--- config.mk ---
export PLATFORM = asap7
export DESIGN_NAME = wash_dry_timer
export DESIGN_NICKNAME = d
export VERILOG_FILES = /design/src/rtl/wash_dry_timer.sv
export SDC_FILE = /design/constraint.sdc
export NUM_CORES = 1
export LEC_CHECK = 0
export ABC_AREA = 1
export BUFFER_PORTS_ARGS = -buffer_cell BUFx2_ASAP7_75t_R
export CAP_MARGIN = 40
export CORE_ASPECT_RATIO = 2
export CORE_MARGIN = 1
export CORE_UTILIZATION = 35
export CORNER = TC
export DETAILED_ROUTE_END_ITERATION = 8
export GPL_TIMING_DRIVEN = 0
export HOLD_SLACK_MARGIN = 10.0
export PLACE_DENSITY = 0.63
export SETUP_SLACK_MARGIN = 20.0
export SLEW_MARGIN = 20
export SYNTH_ARGS = -nofsm -noshare
export SYNTH_HDL_FRONTEND = slang
export SYNTH_SLANG_ARGS = --single-unit
--- constraint.sdc ---
# times in ps, capacitances in fF
create_clock -name clk -period 460 [get_ports clk]
set_clock_uncertainty 15 [all_clocks]
set_input_delay 115 -clock clk [delete_from_list [all_inputs] [get_ports clk]]
set_output_delay 115 -clock clk [all_outputs]
set_load 0.5 [all_outputs]
--- src/rtl/wash_dry_timer.sv ---
// Wash/dry phase timer: a shared prescaler ticks the wash and dry counters, which saturate at their targets.
// Optional WASH_TIMER_REMAIN_EN macro adds the `remain` output (ticks left in the active phase).
module wash_dry_timer #(
  parameter int PRESCALE   = 4,
  parameter int CNT_W      = 8,
  parameter int WASH_TICKS = 3,
  parameter int DRY_TICKS  = 2
) (
  input  logic             clk,
  input  logic             reset,
  input  logic             clear,
  input  logic             water_pump,
  input  logic             drying_fan,
  output logic             comp_time,
`ifdef WASH_TIMER_REMAIN_EN
  output logic             comp_time2,
  output logic [CNT_W-1:0] remain
`else
  output logic             comp_time2
`endif
);

  localparam int PRE_W = (PRESCALE > 1) ? $clog2(PRESCALE) : 1;
  localparam logic [PRE_W-1:0] PRE_MAX  = PRE_W'(PRESCALE - 1);
  localparam logic [CNT_W-1:0] WASH_MAX = CNT_W'(WASH_TICKS);
  localparam logic [CNT_W-1:0] DRY_MAX  = CNT_W'(DRY_TICKS);

  logic [PRE_W-1:0] r_pre;
  logic [CNT_W-1:0] r_wash_cnt;
  logic [CNT_W-1:0] r_dry_cnt;

  logic             w_en;
  logic             w_tick;
  logic [PRE_W-1:0] w_pre_nxt;
  logic [CNT_W-1:0] w_wash_nxt;
  logic [CNT_W-1:0] w_dry_nxt;

  assign w_en   = water_pump | drying_fan;
  // With PRESCALE=1 the prescaler is stuck at 0, so every enabled cycle ticks.
  assign w_tick = w_en & (r_pre == PRE_MAX);

  always_comb begin
    w_pre_nxt  = r_pre;
    w_wash_nxt = r_wash_cnt;
    w_dry_nxt  = r_dry_cnt;
    if (w_tick) begin
      w_pre_nxt = '0;
    end else if (w_en) begin
      w_pre_nxt = r_pre + 1'b1;
    end
    if (w_tick && water_pump && (r_wash_cnt != WASH_MAX)) begin
      w_wash_nxt = r_wash_cnt + 1'b1;
    end
    if (w_tick && drying_fan && (r_dry_cnt != DRY_MAX)) begin
      w_dry_nxt = r_dry_cnt + 1'b1;
    end
  end

  always_ff @(posedge clk) begin
    if (reset || clear) begin
      r_pre      <= '0;
      r_wash_cnt <= '0;
      r_dry_cnt  <= '0;
    end else begin
      r_pre      <= w_pre_nxt;
      r_wash_cnt <= w_wash_nxt;
      r_dry_cnt  <= w_dry_nxt;
    end
  end

  // Completion flags are decoded from registers only; they hold until clear/reset.
  assign comp_time  = (r_wash_cnt == WASH_MAX);
  assign comp_time2 = (r_dry_cnt == DRY_MAX);

`ifdef WASH_TIMER_REMAIN_EN
  assign remain = drying_fan ? (DRY_MAX - r_dry_cnt) : (WASH_MAX - r_wash_cnt);
`endif

endmodule
-- After elaboration in Yosys (flattened, before gate mapping)
Cells that the tools add are included.
Widths: inputs -> output; s select.
- logic and storage cells: 19
- output and inout bits: 2
- bits in registers: 18
- bits of input ports: 5
- bitwise operators: 2
- eq/ne operators: 5
- add/subtract/negate cells: 3
- reductions and logical operators: 6
- operators with widths (operator ; number):
    $add 8x1->8 const B ; 2
    $eq 8x2->1 const B ; 2
    $ne 8x2->1 const B ; 2
    $logic_and 1x1->1 ; 4
    $add 2x1->2 const B ; 1
    $eq 2x2->1 const B ; 1
    $reduce_or 2->1 ; 1
    $and 1x1->1 ; 1
    $logic_or 1x1->1 ; 1
    $or 1x1->1 ; 1

-- Longest topological paths before layout
Gate-level depths: netlist (run 1).
- depth after elaboration: 4
- gate-level depth with buffers: 8
- mapped depth without buffers: 7

-- Worst setup path after synthesis (run 1)
Ideal clock, no wire load.
- path type: reg2out
- start point: reg r_wash_cnt[0]
- end point: out comp_time
- stages on the path, launching flop included: 4
- data arrival time: 146.0 ps
- buffers on the path: 0
- data required time: 330.0 ps
- slack: 184.0 ps
- cells stage by stage: DFFHQNx1 -> NOR2x1 -> NAND2x1 -> NOR2x1
- longest elaborated chain between the ends: 1
- RTL lines (item ; line ; source):
    start: declaration ; 29 ; logic [CNT_W-1:0] r_wash_cnt;
    start signal: assignment ; 66 ; r_wash_cnt <= w_wash_nxt;
    $eq 8x2->1 ; 72 ; assign comp_time = (r_wash_cnt == WASH_MAX);
    end: declaration ; 14 ; output logic comp_time,
No other way between the ends.

-- Worst setup path in the final report (run 1)
Same ends and word-level chain as after synthesis.

==> results of run 1 <==
## cell usage after synthesis
cell type  instances
NAND2x2            3
OR3x1              1
NAND2x1           23
NOR3x1             2
INVx2              4
NAND3x1            1
OA21x2             3
BUFx3              1
INVx1             22
AND2x2             2
AOI21x1           15
XOR2x2             1
AO21x1             6
AOI221x1           1
BUFx6f             1
DFFHQNx1          18
AND3x1             3
OAI21x1            8
OR2x2              2
NOR2x1            28
XOR2x1             2
NOR2x2             2
## flip-flops by register name, summed over array words and instances, names as in the netlist
signal,cells
r_pre,2
r_dry_cnt,8
r_wash_cnt,8
## worst register-to-register path, stage delays in order (launching register included)
cell and delay, ps:
DFFHQNx1 79, NOR2x1 39, NAND2x2 36, INVx2 20, AOI21x1 17, OAI21x1 13
AOI21x1 15
## worst paths after layout
check,start,end,slack [ps],cells after the start
worst max register to register,r_wash_cnt[0],r_wash_cnt[7],212,6
worst max-delay path,r_wash_cnt[0],comp_time,98,4
worst min-delay path,r_dry_cnt[6],r_dry_cnt[6],42,1
worst min register to register,r_dry_cnt[6],r_dry_cnt[6],42,1
## cells by family (layout without fill, tap and decap cells)
logic type / count (synthesis) / after routing
buffers and inverters: 28 / 38
DFF: 18 / 18
AOI/OAI and AO/OA: 33 / 33
and+or+nand+nor: 67 / 67
xor gates and xnor gates: 3 / 3
## power groups by stage
stage          logic, mW  registers (mW)  clock network [mW]
3_5_place_dp     0.00457          0.0486                   0
6_report         0.00454          0.0465              0.0256
4_1_cts          0.00458          0.0465              0.0258
5_1_grt          0.00478          0.0465              0.0275
2_1_floorplan    0.00335          0.0486                   0
3_3_place_gp     0.00450          0.0486                   0
## routing by layer
metal | up-vias | wire [microns]
M1 | 477 | -
M2 | 597 | 86
M3 | 11 | 174
M4 | 8 | 5
M5 | 0 | 7
M6 | 0 | 0
M7 | - | 0
## metrics by stage
stage / instances / setup WS, ps / hold WS, ps / area, sq um
final: 231 / 97.6 / 41.8 / 20.1
after detailed placement: 227 / 150 / 43.4 / 19.8
after global placement: 227 / 150 / 42.8 / 19.8
after global routing: 231 / 88.3 / 43.4 / 20.1
after floorplan: 149 / 184 / 40.4 / 17.3
after CTS: 231 / 96.3 / 42.3 / 20.1
## cell type report
cell class	instances	area, sq um	share of cell area (%)
inverters	26	1.20	5.93
well taps	72	2.10	10.4
flip-flops and latches	18	5.25	26.0
repair buffers	6	0.437	2.17
plain buffers	2	0.233	1.16
multi-input cells	103	10.6	52.6
clock buffers	4	0.335	1.66
==> impl_metrics.ini, run 1 <==
[run_status]
status = finished, final reports clean

[yosys]
yosys.area_share.simple_pct = 36.9
synth_compound_area_share_pct = 21.5
synth_top_area_cell = DFFHQNx1
ys_seq_area_share_pct = 30.4
synth_nets = 154
synth_comb_area_leader = simple AND/OR/NAND/NOR gates
synthXorXnorAreaFrac_pct = 2.95
synthCells = 149
netlist.area_leader.share_pct = 30.4
synth_fa_ha_area_share_pct = 0
synth_area_sq_um = 17.3
syn_avg_cell_area_sq_um = 0.116
yosys-top-cells-area = DFFHQNx1, NOR2x1, NAND2x1, AOI21x1, INVx1
ys_ff_latch = 18
yosysWarnings = 1
yosysUniqueCellTypes = 22

[setup_path]
slowest_stage = DFFHQNx1
cp_slowest_stage_delay_ps = 79
path_common_cell = NOR2x1
path_class = flop to primary output
crit_arrival_ps = 232
setup.worst_path.end_class = primary output
path_cells = NOR2x1, NAND2x1, NOR2x1, BUFx2
startpoint_type = flop
cp_num_buf_inv = 1
worst-path-max-fanout = 5
cp.required_ps = 330
path_delay_family = simple AND/OR/NAND/NOR gates

[place]
io_buffers = 6
dp_hpwl_microns = 231
place_congestion = 0.530

[clock_network]
h-tree-depth = 1
ctsHoldBuffers = 0
clock-root-buffer = BUFx2
cts_tree = built
path_clk_slew_ps = 33
clk_latency_ps = 46
clock_path_buffers = 2
post_cts_resized = 0
clkSinkCount = 18
cts_setup_buffers = 0
cts_made_buffers = 3

[timing]
grt_setup_unrepaired = false
fin_crit_ps = 362
hold_violations = 0
setup-tns-final_ps = 0
fmax_ghz = 2.76
finalCritPeriodShare_pct = 78.8
setup_violations = 0
drv_slew = 0
relSlewSlack_pct = 71.3
tightestPinTransition_ps = 91.9

[floorplanning]
dieArea_sq_um = 83.2
die_h_microns = 11.9
start_util_pct = 36.2
coreArea_sq_um = 47.8
fp.dieW_microns = 6.97
top_level_ports = 7
rows = 36

[route]
drc = 0
drt_pass1_iterations = 2
dr.first_iter.drc_count = 1
wl_per_cell_microns = 1.18
viasPerCell = 4.73
vias = 1093
ant_nets = 0
drt-total-wl_microns = 273

[global_route]
grt_first_pass_wirelength_microns = 473
use_m3_pct = 11.6
grt_max_degree = 11
grt_util_m2_pct = 6.98
grt_pass1_vias = 1153
grt-ovfl-total = 0
top_usage_layer = M3
gr-usage-all-layers_pct = 4.42
m4_usage_pct = 0.593

[flow_run]
drv_cap = 0

[final_layout]
layout.nets = 165
drive_gt1_share_pct = 18.2
area_growth_pct = 16.6
layout_commonest_cell = NOR2x1
final_util_pct = 42.2
antenna_cells = 0
most-common-layout-cells = NOR2x1, NAND2x1, INVx1, DFFHQNx1, AOI21x1
num-fill-cells = 259

[power_and_ir_drop]
power_switching_mw = 0.0179
power_mw = 0.0766
p_int_mw = 0.0587
seqPwrFrac_pct = 60.7
ir_worst_vdd_v = 0.00118
p_leak_nw = 15.9
swShare_pct = 23.4
p_comb_share_pct = 5.9
powerDensity_nw_per_um2 = 3800
clkPwrFrac_pct = 33.3

[min_path]
hold_class = flop to flop
No activity file was read; power rests on OpenSTA's default activity.
==> inputs of run 2 (changes only) <==
--- a/config.mk
+++ b/config.mk
@@ -5,7 +5,7 @@
 export SDC_FILE = /design/constraint.sdc
 export NUM_CORES = 1
 export LEC_CHECK = 0
-export ABC_AREA = 1
+export ABC_AREA = 0
 export BUFFER_PORTS_ARGS = -buffer_cell BUFx2_ASAP7_75t_R
 export CAP_MARGIN = 40
 export CORE_ASPECT_RATIO = 2
==> constraint.sdc (replaced) <==
# times in ps, capacitances in fF
create_clock -name clk -period 354 [get_ports clk]
set_clock_uncertainty 15 [all_clocks]
set_input_delay 88.5 -clock clk [delete_from_list [all_inputs] [get_ports clk]]
set_output_delay 88.5 -clock clk [all_outputs]
set_load 0.5 [all_outputs]
==> run 2 against run 1 <==
Effect of this change:
- synthesized area fell by 24%
- sequential power rose by 30%
- worst setup slack got worse by 69 ps
- critical endpoint unchanged
==> impl_metrics.ini, run 2 <==
[clock_network]
cts_made_buffers = 3
clock_path_buffers = 2
path_clk_slew_ps = 30
cts_tree = built
clkSinkCount = 18
clk_latency_ps = 44
h-tree-depth = 1
clock-root-buffer = BUFx2
post_cts_resized = 0

[flow_run]
drv_cap = 0

[global_route]
gr-usage-all-layers_pct = 4.11
grt_pass1_vias = 862
grt-ovfl-total = 0
use_m3_pct = 8.96
m4_usage_pct = 1.16
grt_util_m2_pct = 7.88
grt_max_degree = 11
top_usage_layer = M3
grt_first_pass_wirelength_microns = 359

[final_layout]
final_util_pct = 44.4
layout.nets = 119
drive_gt1_share_pct = 28.6
fin_area_sq_um = 15.9
top_regs = r_dry_cnt: 8 flops, r_wash_cnt: 8 flops, r_pre: 2 flops
antenna_cells = 0
area_growth_pct = 21.6
most-common-layout-cells = DFFHQNx1, BUFx2, INVx1, OAI21x1
layout_commonest_cell = DFFHQNx1
num-fill-cells = 201
fin_cells = 174

[min_path]
hold_depth = 1
hold_class = flop to flop

[yosys]
syn_avg_cell_area_sq_um = 0.132
ys_ff_latch = 18
synth_nets = 104
yosys-top-cells-area = DFFHQNx1, OAI21x1, AND3x1, NAND2x1, OR3x1
synth_flop_cell = DFFHQNx1
synth_commonest_cells = DFFHQNx1, INVx1, OAI21x1
synthCells = 99
synth_async_sr_flop_share_pct = 0
yosysUniqueCellTypes = 23
synth_top_area_cell = DFFHQNx1
ys_seq_area_share_pct = 40.2
synth_area_sq_um = 13.0
netlist.area_leader.share_pct = 40.2
yosysWarnings = 1
yosysMostFrequentCell = DFFHQNx1

[power_and_ir_drop]
p_int_mw = 0.0709
power_switching_mw = 0.0215
clkPwrFrac_pct = 29.1
p_leak_nw = 14.3
powerDensity_nw_per_um2 = 5830
p_comb_share_pct = 5.3
swShare_pct = 23.2
ir_worst_vdd_v = 0.00178
seqPwrFrac_pct = 65.6

[floorplanning]
coreArea_sq_um = 35.7
start_util_pct = 36.5
rows = 31
top_level_ports = 7
fp.dieW_microns = 6.32
die_h_microns = 10.6
dieArea_sq_um = 67.2

[timing]
relSlewSlack_pct = 72.6
setup_violations = 0
fin_crit_ps = 325
fmax_ghz = 3.07
hold_violations = 0
finalCritPeriodShare_pct = 91.9
tightestPinTransition_ps = 87.7
setup-tns-final_ps = 0
drv_slew = 0
grt_setup_unrepaired = false

[place]
dpl.cell_count = 167
dpl_cell_area_sq_um = 15.3
place_congestion = 0.492
dp_hpwl_microns = 162
io_buffers = 6

[setup_path]
path_class = flop to primary output
slowest_stage = DFFHQNx1
r2r.worst_path.cells = 4
cp_slowest_stage_delay_ps = 58
path_cells = BUFx6f, AND4x1, AND4x1, BUFx6f, BUFx2
startpoint_type = flop
worst-path-max-fanout = 4
setup.worst_path.end_class = primary output
cp.required_ps = 251
crit_arrival_ps = 222

[route]
viasPerCell = 5.06
dr.first_iter.drc_count = 40
drc = 0
vias = 880
ant_nets = 0
wl_per_cell_microns = 1.20
drt-total-wl_microns = 209
drt_pass1_iterations = 4

[run_status]
status = finished, final reports clean
[run 2: logic make-up (layout without fill, tap and decap cells)]
kind of cell	count (synthesis)	count (layout)	synth area share (%)
AND/OR/NAND/NOR	51	51	37.3
XOR/XNOR	3	3	3.69
AO/OA/AOI/OAI	14	14	11.8
flip-flops	18	18	40.2
buffers and inverters	13	26	6.93
[run 2: layout make-up]
class                      count  area, sq um  area share [%]
tap                           62         1.81            11.4
clock buffer                   3        0.219            1.38
timing repair buffer          10        0.787            4.96
sequential                    18         5.25            33.1
multi-input combinational     68         6.90            43.5
inverter                       9        0.394            2.48
buffer                         4        0.510            3.22
[run 2: critical path: cells and delay by family, from the launching register on]
family / cells / cell delay [ps]
flops: 1 / 58
buf+inv: 3 / 57
simple gates: 2 / 62
[run 2: per-stage QoR]
stage | power, mW | setup WS [ps] | hold slack (ps)
after detailed placement | 0.0682 | 76.9 | 49.0
after CTS | 0.0929 | 22.4 | 48.4
final | 0.0925 | 28.6 | 49.0
after global placement | 0.0681 | 78.0 | 49.1
after global routing | 0.0947 | 19.9 | 48.5
after floorplan | 0.0665 | 98.1 | 44.9
[run 2: routing by layer]
metal | routed length, microns | vias to the layer above | share of wire (%)
M1 | - | 376 | -
M2 | 78 | 479 | 37
M3 | 120 | 22 | 57
M4 | 7 | 3 | 3.3
M5 | 3 | 0 | 1.4
M6 | 0 | 0 | 0
M7 | 0 | - | 0
[run 2: what timing repair did]
item                                    4_1_cts  5_1_grt
endpoints found under the setup margin        0        1
hold buffers                                  0        0
setup buffers                                 0        4
[run 2: final timing paths]
path                 startpoint       endpoint  slack (ps)
setup reg to reg       r_pre[0]   r_dry_cnt[7]         101
setup / recovery  r_wash_cnt[5]      comp_time          29
hold / removal    r_wash_cnt[1]  r_wash_cnt[1]          49
hold reg to reg   r_wash_cnt[1]  r_wash_cnt[1]          49
[run 2: power by group through the flow]
stage | Sequential, mW | Combinational [mW] | Clock [mW]
global route | 0.0607 | 0.00510 | 0.0290
detailed placement | 0.0633 | 0.00488 | 0
floorplan | 0.0633 | 0.00321 | 0
finish | 0.0606 | 0.00487 | 0.0269
global placement | 0.0633 | 0.00485 | 0
CTS | 0.0606 | 0.00490 | 0.0274
==> inputs of run 3 (changes only) <==
--- a/config.mk
+++ b/config.mk
@@ -5,17 +5,17 @@
 export SDC_FILE = /design/constraint.sdc
 export NUM_CORES = 1
 export LEC_CHECK = 0
-export ABC_AREA = 0
+export ABC_AREA = 1
 export BUFFER_PORTS_ARGS = -buffer_cell BUFx2_ASAP7_75t_R
 export CAP_MARGIN = 40
 export CORE_ASPECT_RATIO = 2
 export CORE_MARGIN = 1
-export CORE_UTILIZATION = 35
+export CORE_UTILIZATION = 38
 export CORNER = TC
 export DETAILED_ROUTE_END_ITERATION = 8
 export GPL_TIMING_DRIVEN = 0
 export HOLD_SLACK_MARGIN = 10.0
-export PLACE_DENSITY = 0.63
+export PLACE_DENSITY = 0.66
 export SETUP_SLACK_MARGIN = 20.0
 export SLEW_MARGIN = 20
 export SYNTH_ARGS = -nofsm -noshare
==> run 3 against run 2 <==
Effect of this change:
- clock power rose by 26%
- worst hold slack got worse by 7.0 ps
- sequential power barely moved
- sequential share of layout area fell by 7.4 points
- critical path depth fell by 1
- non-clock buffer count fell by 2
- largest cell class unchanged
==> impl_metrics.ini, run 3 (synthesis results as in run 1) <==
[run_status]
status = finished, final reports clean

[setup_path]
setup.worst_path.end_class = primary output
r2r.worst_path.cells = 7
worst_r2r_startpoint = r_dry_cnt[0]
startpoint_type = flop
path_delay_family = simple AND/OR/NAND/NOR gates
cp.required_ps = 251
path_common_cell = NOR2x1
path_cells = NOR2x1, NAND2x1, NOR2x1, BUFx2
critical_path_depth = 4
cp_slowest_stage_delay_ps = 70
crit_arrival_ps = 217
cp_num_buf_inv = 1
path_class = flop to primary output
worst-path-max-fanout = 4
startpoint = r_wash_cnt[1]
slowest_stage = DFFHQNx1

[min_path]
hold_depth = 1
hold_class = flop to flop
hp-start = r_dry_cnt[6]

[final_layout]
area_growth_pct = 18.3
layout.nets = 169
antenna_cells = 0
top_regs = r_dry_cnt: 8 flops, r_wash_cnt: 8 flops, r_pre: 2 flops
drive_gt1_share_pct = 20.2
fin_area_sq_um = 20.4
most-common-layout-cells = NOR2x1, NAND2x1, INVx1, DFFHQNx1, AOI21x1
final_util_pct = 46.0
num-fill-cells = 261
layout_commonest_cell = NOR2x1

[timing]
fmax_ghz = 3.12
finalCritPeriodShare_pct = 90.4
drv_slew = 0
tightestPinTransition_ps = 90.2
setup-tns-final_ps = 0
relSlewSlack_pct = 71.8
fin_crit_ps = 320
grt_setup_unrepaired = false
holdWs_ps = 41.9
setup_violations = 0
hold_violations = 0

[floorplanning]
dieArea_sq_um = 78.1
coreArea_sq_um = 44.4
start_util_pct = 38.9
top_level_ports = 7
rows = 35
fp.dieW_microns = 6.77
die_h_microns = 11.5

[place]
dp_hpwl_microns = 192
dpl_cell_area_sq_um = 19.8
io_buffers = 6
place_congestion = 0.489

[global_route]
grt_first_pass_wirelength_microns = 439
grt_max_degree = 11
grt_pass1_vias = 1089
gr-usage-all-layers_pct = 4.34
grt-ovfl-total = 0

[route]
ant_nets = 0
wl_m3_microns = 129
drc = 0
vias = 1087
m2_length_microns = 102
dr.first_iter.drc_count = 15
drt_pass1_iterations = 2
viasPerCell = 4.67
wl_m4_microns = 9
wl_per_cell_microns = 1.06
drt-total-wl_microns = 246

[clock_network]
clk_latency_ps = 47
ctsHoldBuffers = 0
clkSinkCount = 18
path_clk_slew_ps = 35
clock-root-buffer = BUFx2
h-tree-depth = 1
cts_made_buffers = 3
clock_path_buffers = 2
cts_tree = built

[power_and_ir_drop]
p_leak_nw = 16.7
ir_worst_vdd_v = 0.00215
powerDensity_nw_per_um2 = 4900
power_mw = 0.100

[flow_run]
drv_cap = 0
-- run 3: cell types whose count changed in the layout (fill, tap and decap cells not counted), moves of 5 or more --
cell and delta:
AOI21x1 +13, OR4x1 -5, NAND2x1 +16, NOR2x1 +23, INVx1 +13, OR3x1 -6
-- run 3: metal layers --
layer | global-route usage [%] | up-vias | share of wire (%)
M6 | 0 | 0 | 0
M1 | - | 484 | -
M2 | 9.51 | 578 | 41
M7 | 0 | - | 0
M5 | 1.40 | 0 | 1.6
M3 | 8.84 | 18 | 52
M4 | 1.36 | 7 | 3.7
-- run 3: per-stage QoR --
stage	std cells	setup WS [ps]
after detailed placement	225	68.6
after CTS	230	28.5
after global routing	233	22.3
final	233	33.9
after floorplan	149	105
after global placement	225	69.3
-- run 3: worst paths after layout --
path	slack, ps	end
worst max-delay path	34	comp_time
worst min-delay path	42	r_dry_cnt[6]
worst max register to register	114	r_dry_cnt[6]
worst min register to register	42	r_dry_cnt[6]
-- run 3: final cells by class --
cell class	instances	area, sq um	area share, %
Timing Repair Buffer	10	0.787	3.85
Sequential cell	18	5.25	25.7
Inverter	26	1.20	5.85
Buffer	2	0.233	1.14
Tap cell	70	2.04	9.99
Clock buffer	4	0.335	1.64
Multi-Input combinational cell	103	10.6	51.9
-- run 3: power by group --
part           internal, mW  switching, mW
Combinational       0.00238        0.00347
Clock                0.0139         0.0200
Sequential           0.0600       0.000425
-- run 3: worst register-to-register path, delay by kind of cell (launching register included) --
family                 cells  stage delay (ps)
buffers and inverters      2               47
AO/OA/AOI/OAI              2               27
AND/OR/NAND/NOR            3               72
flip-flops                 1               69
-- run 3: timing repair --
item | in CTS | in global routing
setup buffers | 1 | 3
gates resized for setup | 0 | 0
endpoints found under the setup margin | 1 | 2
pin swaps | 0 | 1
